--- config.mk ---
export PLATFORM = ihp-sg13g2
export DESIGN_NAME = hazard_controller_flat
export DESIGN_NICKNAME = d
export VERILOG_FILES = /design/src/rtl/hazard_pkg.sv /design/src/rtl/hazard_controller_if.sv /design/src/rtl/hazard_event_counter.sv /design/src/rtl/hazard_controller.sv /design/src/flat_wrapper.sv
export SDC_FILE = /design/constraint.sdc
export NUM_CORES = 1
export LEC_CHECK = 0
export BUFFER_PORTS_ARGS = -buffer_cell sg13g2_buf_1
export CORE_ASPECT_RATIO = 1.2
export CORE_MARGIN = 24
export CORE_UTILIZATION = 44
export CTS_CLUSTER_SIZE = 4
export DETAILED_ROUTE_END_ITERATION = 10
export PLACE_DENSITY = 0.74
export SYNTH_ARGS = -nofsm -noshare
export SYNTH_HDL_FRONTEND = slang
export SYNTH_SLANG_ARGS = --single-unit
--- constraint.sdc ---
create_clock -name clk -period 1.8 [get_ports clk]
set_input_delay 0.36 -clock clk [delete_from_list [all_inputs] [get_ports clk]]
set_output_delay 0.36 -clock clk [all_outputs]
set_load 0.01 [all_outputs]
--- src/rtl/hazard_pkg.sv ---
// Shared types for the pipeline hazard controller: FSM states and the pipeline control bundle.
// Pure definitions; no logic, no latency, no backpressure.
package hazard_pkg;

    typedef enum logic {
        RUN      = 1'b0,
        MEM_WAIT = 1'b1
    } hz_state_t;

    typedef struct packed {
        logic hold_pc;
        logic hold_if;
        logic flush_if;
        logic hold_id;
        logic bubble_ex;
        logic hold_ex;
    } ctrl_t;

    localparam ctrl_t CTRL_NOP = '0;

endpackage

--- src/rtl/hazard_controller_if.sv ---
// Hazard controller bus: pipeline-stage status in, hold/bubble/flush controls and debug counters out.
// Wires only; the pipeline side is master, the controller is slave.
interface hazard_controller_if #(
    parameter int REG_AW = 4,
    parameter int CNT_W  = 16
);
    logic [REG_AW-1:0] dec_src_a;
    logic [REG_AW-1:0] dec_src_b;
    logic              dec_use_a;
    logic              dec_use_b;
    logic              dec_vf;
    logic              ex_rmem;
    logic              ex_wreg;
    logic [REG_AW-1:0] ex_dest;
    logic              ex_vf;
    logic              jmp_taken;
    logic              mem_rmem;
    logic              mem_wmem;
    logic              mem_vf;
    logic              hold_pc;
    logic              hold_if;
    logic              flush_if;
    logic              hold_id;
    logic              bubble_ex;
    logic              hold_ex;
    logic [CNT_W-1:0]  stall_cnt;
    logic [CNT_W-1:0]  flush_cnt;

    modport master (
        output dec_src_a, dec_src_b, dec_use_a, dec_use_b, dec_vf,
               ex_rmem, ex_wreg, ex_dest, ex_vf, jmp_taken,
               mem_rmem, mem_wmem, mem_vf,
        input  hold_pc, hold_if, flush_if, hold_id, bubble_ex, hold_ex,
               stall_cnt, flush_cnt
    );

    modport slave (
        input  dec_src_a, dec_src_b, dec_use_a, dec_use_b, dec_vf,
               ex_rmem, ex_wreg, ex_dest, ex_vf, jmp_taken,
               mem_rmem, mem_wmem, mem_vf,
        output hold_pc, hold_if, flush_if, hold_id, bubble_ex, hold_ex,
               stall_cnt, flush_cnt
    );

endinterface

--- src/rtl/hazard_event_counter.sv ---
// Saturating event counter with synchronous active-low clear; count visible one cycle after inc.
// No backpressure: inc is sampled every cycle and ignored once the counter is all-ones.
module hazard_event_counter #(
    parameter int CNT_W = 16
) (
    input  logic             clk,
    input  logic             clr_n,
    input  logic             inc,
    output logic [CNT_W-1:0] cnt
);

    always_ff @(posedge clk) begin
        if (!clr_n) begin
            cnt <= '0;
        end else if (inc && (cnt != {CNT_W{1'b1}})) begin
            cnt <= cnt + CNT_W'(1);
        end
    end

endmodule

--- src/rtl/hazard_controller.sv ---
// Pipeline hazard sequencer: combinational hold/bubble/flush controls (0-cycle latency) plus debug counters.
// Vector memory accesses freeze the pipe MEM_VEC_CYCLES-1 cycles; jumps and load-use wait behind them.
module hazard_controller
    import hazard_pkg::*;
#(
    parameter int REG_AW         = 4,
    parameter int MEM_VEC_CYCLES = 4,
    parameter int CNT_W          = 16
) (
    input  logic               clk,
    input  logic               rst,
    hazard_controller_if.slave hz
);

    localparam int                WAIT_W    = (MEM_VEC_CYCLES > 1) ? $clog2(MEM_VEC_CYCLES + 1) : 1;
    localparam logic [WAIT_W-1:0] WAIT_INIT = WAIT_W'((MEM_VEC_CYCLES > 1) ? MEM_VEC_CYCLES - 2 : 0);
    localparam logic              VEC_STALL = (MEM_VEC_CYCLES > 1);

    hz_state_t         state;
    logic [WAIT_W-1:0] wait_cnt;
    logic              just_freed;
    ctrl_t             ctrl;

    logic [REG_AW-1:0] src_a;
    logic [REG_AW-1:0] src_b;
    logic [REG_AW-1:0] dest;
    logic              lu;
    logic              vm;
    logic              vm_go;

    assign src_a = hz.dec_src_a;
    assign src_b = hz.dec_src_b;
    assign dest  = hz.ex_dest;

    assign lu = hz.ex_rmem & hz.ex_wreg & (hz.ex_vf == hz.dec_vf) &
                ((hz.dec_use_a & (src_a == dest)) | (hz.dec_use_b & (src_b == dest)));
    assign vm = hz.mem_vf & (hz.mem_rmem | hz.mem_wmem);

    // The vector op still sits in memory on its release cycle; it must not restart the freeze.
    assign vm_go = vm & ~just_freed & VEC_STALL;

    always_comb begin
        ctrl = CTRL_NOP;
        if (rst) begin
            case (state)
                RUN: begin
                    if (vm_go) begin
                        ctrl.hold_pc = 1'b1;
                        ctrl.hold_if = 1'b1;
                        ctrl.hold_id = 1'b1;
                        ctrl.hold_ex = 1'b1;
                    end else if (hz.jmp_taken) begin
                        ctrl.flush_if  = 1'b1;
                        ctrl.bubble_ex = 1'b1;
                    end else if (lu) begin
                        ctrl.hold_pc   = 1'b1;
                        ctrl.hold_if   = 1'b1;
                        ctrl.bubble_ex = 1'b1;
                    end
                end
                MEM_WAIT: begin
                    ctrl.hold_pc = 1'b1;
                    ctrl.hold_if = 1'b1;
                    ctrl.hold_id = 1'b1;
                    ctrl.hold_ex = 1'b1;
                end
            endcase
        end
    end

    always_ff @(posedge clk) begin
        if (!rst) begin
            state      <= RUN;
            wait_cnt   <= '0;
            just_freed <= 1'b0;
        end else begin
            just_freed <= 1'b0;
            case (state)
                RUN: begin
                    if (vm_go) begin
                        if (WAIT_INIT == '0) begin
                            just_freed <= 1'b1;
                        end else begin
                            state    <= MEM_WAIT;
                            wait_cnt <= WAIT_INIT;
                        end
                    end
                end
                MEM_WAIT: begin
                    // wait_cnt counts remaining frozen cycles including this one.
                    wait_cnt <= wait_cnt - WAIT_W'(1);
                    if (wait_cnt == WAIT_W'(1)) begin
                        state      <= RUN;
                        just_freed <= 1'b1;
                    end
                end
            endcase
        end
    end

    assign hz.hold_pc   = ctrl.hold_pc;
    assign hz.hold_if   = ctrl.hold_if;
    assign hz.flush_if  = ctrl.flush_if;
    assign hz.hold_id   = ctrl.hold_id;
    assign hz.bubble_ex = ctrl.bubble_ex;
    assign hz.hold_ex   = ctrl.hold_ex;

    hazard_event_counter #(.CNT_W(CNT_W)) u_stall_cnt (
        .clk   (clk),
        .clr_n (rst),
        .inc   (ctrl.hold_pc),
        .cnt   (hz.stall_cnt)
    );

    hazard_event_counter #(.CNT_W(CNT_W)) u_flush_cnt (
        .clk   (clk),
        .clr_n (rst),
        .inc   (ctrl.flush_if),
        .cnt   (hz.flush_cnt)
    );

endmodule

--- src/flat_wrapper.sv ---
// flat-port wrapper written by rule: the top's interface ports become plain ports
module hazard_controller_flat import hazard_pkg::*;
#(
    parameter int REG_AW         = 4,
    parameter int MEM_VEC_CYCLES = 4,
    parameter int CNT_W          = 16
)
  (clk, rst, hz_dec_src_a, hz_dec_src_b, hz_dec_use_a, hz_dec_use_b, hz_dec_vf, hz_ex_rmem, hz_ex_wreg, hz_ex_dest, hz_ex_vf, hz_jmp_taken, hz_mem_rmem, hz_mem_wmem, hz_mem_vf, hz_hold_pc, hz_hold_if, hz_flush_if, hz_hold_id, hz_bubble_ex, hz_hold_ex, hz_stall_cnt, hz_flush_cnt);
  hazard_controller_if #(.REG_AW(REG_AW), .CNT_W(CNT_W)) hz_i ();
  input  logic clk;
  input  logic rst;
  input wire logic [$bits(hz_i.dec_src_a)-1:0] hz_dec_src_a;
  input wire logic [$bits(hz_i.dec_src_b)-1:0] hz_dec_src_b;
  input wire logic [$bits(hz_i.dec_use_a)-1:0] hz_dec_use_a;
  input wire logic [$bits(hz_i.dec_use_b)-1:0] hz_dec_use_b;
  input wire logic [$bits(hz_i.dec_vf)-1:0] hz_dec_vf;
  input wire logic [$bits(hz_i.ex_rmem)-1:0] hz_ex_rmem;
  input wire logic [$bits(hz_i.ex_wreg)-1:0] hz_ex_wreg;
  input wire logic [$bits(hz_i.ex_dest)-1:0] hz_ex_dest;
  input wire logic [$bits(hz_i.ex_vf)-1:0] hz_ex_vf;
  input wire logic [$bits(hz_i.jmp_taken)-1:0] hz_jmp_taken;
  input wire logic [$bits(hz_i.mem_rmem)-1:0] hz_mem_rmem;
  input wire logic [$bits(hz_i.mem_wmem)-1:0] hz_mem_wmem;
  input wire logic [$bits(hz_i.mem_vf)-1:0] hz_mem_vf;
  output wire logic [$bits(hz_i.hold_pc)-1:0] hz_hold_pc;
  output wire logic [$bits(hz_i.hold_if)-1:0] hz_hold_if;
  output wire logic [$bits(hz_i.flush_if)-1:0] hz_flush_if;
  output wire logic [$bits(hz_i.hold_id)-1:0] hz_hold_id;
  output wire logic [$bits(hz_i.bubble_ex)-1:0] hz_bubble_ex;
  output wire logic [$bits(hz_i.hold_ex)-1:0] hz_hold_ex;
  output wire logic [$bits(hz_i.stall_cnt)-1:0] hz_stall_cnt;
  output wire logic [$bits(hz_i.flush_cnt)-1:0] hz_flush_cnt;
  assign hz_i.dec_src_a = hz_dec_src_a;
  assign hz_i.dec_src_b = hz_dec_src_b;
  assign hz_i.dec_use_a = hz_dec_use_a;
  assign hz_i.dec_use_b = hz_dec_use_b;
  assign hz_i.dec_vf = hz_dec_vf;
  assign hz_i.ex_rmem = hz_ex_rmem;
  assign hz_i.ex_wreg = hz_ex_wreg;
  assign hz_i.ex_dest = hz_ex_dest;
  assign hz_i.ex_vf = hz_ex_vf;
  assign hz_i.jmp_taken = hz_jmp_taken;
  assign hz_i.mem_rmem = hz_mem_rmem;
  assign hz_i.mem_wmem = hz_mem_wmem;
  assign hz_i.mem_vf = hz_mem_vf;
  assign hz_hold_pc = hz_i.hold_pc;
  assign hz_hold_if = hz_i.hold_if;
  assign hz_flush_if = hz_i.flush_if;
  assign hz_hold_id = hz_i.hold_id;
  assign hz_bubble_ex = hz_i.bubble_ex;
  assign hz_hold_ex = hz_i.hold_ex;
  assign hz_stall_cnt = hz_i.stall_cnt;
  assign hz_flush_cnt = hz_i.flush_cnt;
  hazard_controller #(.REG_AW(REG_AW), .MEM_VEC_CYCLES(MEM_VEC_CYCLES), .CNT_W(CNT_W)) u_core (.clk(clk), .rst(rst), .hz(hz_i));
endmodule
==> reports/qor.yml <==
worst_setup_path:
  cp_top_family: "simple AND/OR/NAND/NOR gates"
  timing.rr.start: "u_core.u_stall_cnt.cnt[0]"
  cp_max_fo: 2
  r2r_slack_ns: 0.38
  required_ns: 1.44
  critPathSlowestCell: "nor4_2"
  path_buf_inv: 2
  endpoint_kind: "output port"
  worstSetupStartpoint: "hz_ex_vf"
  startpoint_type: "input pin"
  max_stage_delay_ns: 0.19
  crit_chain: "buf_1, xnor2_1, nand3_1, nor4_2, a221oi_1, nor2_1, buf_1"
  worst_path_most_repeated_cell: "buf_1"
  worstSetupPathType: "in2out"
  cp.arrival_ns: 1.27
timing:
  fin_hold_ws_ns: 0.321
  worstMarginPinSlew_ns: 0.299
  report.final.slew_viol_count: 0
  slew_headroom_pct: 88.1
  fin_crit_sh_pct: 90.6
  hold_viol_final: 0
  grt_setup_unrepaired: "false"
  tns_ns: 0
  fin_ws_ns: 0.169
  min_period_ns: 1.63
  fin_skew_ns: 0.00478
  setup_viol: 0
  fanout_violations: 0
  clock.fmax_mhz: 613
global_route:
  grt_pass1_wl_um: 11700
  grt_pass1_vias: 1863
  grt.total_usage_pct: 5.36
  grt_max_degree: 9
  grt_antenna_before_repair: 0
  grt-ovfl-total: 0
clocking:
  ctsLongestPathBuffers: 2
  cts.sinks: 37
  postCtsSetupBuffers: 0
  numCtsBuffers: 9
  clk_pin_slew_worst_paths_ns: 0.04
  cts_resized: 0
  cts_tree: "done"
  clk_latency_ns: 0.22
  hold_buffers: 0
  htreeDepth: 3
  cts_root_buffer: "buf_4"
placement:
  portBuffers: 61
  place_ws_ns: 0.113
  dp.cells: 342
  hpwl_um: 6160
  gp_congestion: 0.515
yosys:
  ys_seq_area_share_pct: 47.0
  postSynthCellCount: 245
  ys_ff_latch: 37
  synth_cell_type_count: 31
  avgSynthCellArea_um2: 15.7
  synth_warnings: 1
  synth_area_mm2: 0.00386
worst_hold_path:
  min-delay-start: "u_core.u_flush_cnt.cnt[13]"
  hp-class: "reg2reg"
layout:
  diodes: 0
  syn2layout_area_growth_pct: 21.4
  fin_cells: 354
  drive_above_1_share_pct: 4.52
  fillers: 517
  nets: 377
floorplan:
  core_mm2: 0.00840
  dieHeight_um: 151
  rows: 26
  dieWidth_um: 133
  start_util_pct: 45.9
  io_pins: 62
  nWellTaps: 0
  die_area_mm2: 0.0201
power_and_ir_drop:
  ir_drop_uv: 2520
  p_leak_nw: 240
  p_total_mw: 1.62
  p_per_area_mw_per_mm2: 347
drt:
  top_layer: "Metal5"
  wl_metal4_um: 100
  wl_metal3_um: 2830
  viasPerCell: 5.30
  totalWireLength_um: 7540
  dr.first_iter.drc_count: 100
  final_antenna_net_count: 0
  first_pass_iters: 4
  wl_metal2_um: 4590
  remaining_drc_errors: 0
  vias: 1875
  wire_per_inst_um: 21.3
job:
  cap_violations: 0
outcome:
  status: "completed"
## power breakdown
group          internal, mW  switching (mW)
Combinational        0.0410          0.0682
Sequential             1.13          0.0115
Clock                 0.188           0.186
## per-layer routing
| metal | track usage (%) | vias up |
|---|---|---|
| Metal1 | - | 1055 |
| Metal2 | 15.0 | 782 |
| Metal5 | 0 | - |
| Metal3 | 7.40 | 34 |
| Metal4 | 0.0236 | 4 |
## stage by stage
stage	utilization (%)	instance area (um2)
after floorplan	-	4120
after global placement	54.0	4540
after detailed placement	54.0	4540
after CTS	55.8	4680
after global routing	55.8	4680
final	55.8	4680
## cells in the final DEF, fill, tap and decap left out, drive strengths merged
| cell | Yosys | layout |
|---|---|---|
| buf | 13 | 83 |
| o21ai | 20 | 20 |
| and3 | 1 | 1 |
| xnor2 | 13 | 13 |
| nor2b | 5 | 5 |
| a21o | 1 | 1 |
| or3 | 13 | 13 |
| mux2 | 2 | 2 |
| and2 | 5 | 5 |
| a221oi | 2 | 2 |
| nor2 | 23 | 23 |
| nand2b | 7 | 7 |
| nor3 | 12 | 12 |
| inv | 14 | 17 |
| and4 | 1 | 1 |
| nand4 | 7 | 7 |
| or2 | 2 | 2 |
| xor2 | 5 | 5 |
| nand3 | 11 | 11 |
| nor4 | 12 | 12 |
| nand2 | 16 | 16 |
| dfrbpq | 37 | 37 |
| a21oi | 20 | 20 |
| tiehi | 1 | 37 |
| nand3b | 2 | 2 |
## area by class of cell
cell class | instances | area, um2 | share of cell area [%]
tie cells | 37 | 269 | 5.73
repair buffers | 74 | 539 | 11.5
multi-input cells | 180 | 1840 | 39.3
inverters | 14 | 76.2 | 1.63
clock inverters | 3 | 16.3 | 0.349
flip-flops and latches | 37 | 1810 | 38.7
clock buffers | 9 | 131 | 2.79
## state kept, by name, summed over array words and instances (netlist names)
register,cells
u_core.wait_cnt,3
u_core.just_freed,1
u_core.u_flush_cnt.cnt,16
u_core.state,1
u_core.u_stall_cnt.cnt,16
## path summary, 6_finish.rpt
path,cells past startpoint,endpoint
hold / removal,2,u_core.u_flush_cnt.cnt[13]
setup / recovery,7,hz_hold_pc
setup reg to reg,6,u_core.u_stall_cnt.cnt[3]
hold reg to reg,2,u_core.u_flush_cnt.cnt[13]
## worst min-delay path, delay by kind of cell (launching register included)
family / cells / cell delay [ns]
flops: 1 / 0.19
compound gates: 1 / 0.06
buf+inv: 1 / 0.04
## cell families (layout without fill, tap and decap cells)
family	after synthesis	in the layout	synth area share, %
buffers and inverters	27	100	5.13
DFF	37	37	47.0
AOI/OAI and AO/OA	43	43	10.5
xor gates and xnor gates	18	18	6.77
other	1	37	0.188
muxes	2	2	0.941
and+or+nand+nor	117	117	29.5
## synth_stat cells
| cell | number | share of area (%) |
|---|---|---|
| a21o_1 | 1 | 0.33 |
| a21oi_1 | 20 | 4.7 |
| a221oi_1 | 2 | 0.75 |
| and2_1 | 5 | 1.2 |
| and3_1 | 1 | 0.33 |
| and4_1 | 1 | 0.38 |
| buf_1 | 7 | 1.3 |
| buf_2 | 3 | 0.71 |
| buf_4 | 3 | 1.1 |
| dfrbpq_1 | 37 | 47 |
| inv_1 | 14 | 2.0 |
| mux2_1 | 2 | 0.94 |
| nand2_1 | 16 | 3.0 |
| nand2b_1 | 6 | 1.4 |
| nand2b_2 | 1 | 0.38 |
| nand3_1 | 11 | 2.6 |
| nand3b_1 | 2 | 0.66 |
| nand4_1 | 7 | 2.0 |
| nor2_1 | 23 | 4.3 |
| nor2b_1 | 4 | 0.94 |
| nor2b_2 | 1 | 0.33 |
| nor3_1 | 11 | 2.6 |
| nor3_2 | 1 | 0.42 |
| nor4_1 | 9 | 2.5 |
| nor4_2 | 3 | 1.7 |
| o21ai_1 | 20 | 4.7 |
| or2_1 | 2 | 0.47 |
| or3_1 | 13 | 4.3 |
| tiehi | 1 | 0.19 |
| xnor2_1 | 13 | 4.9 |
| xor2_1 | 5 | 1.9 |
(Power assumes the default switching activity.)
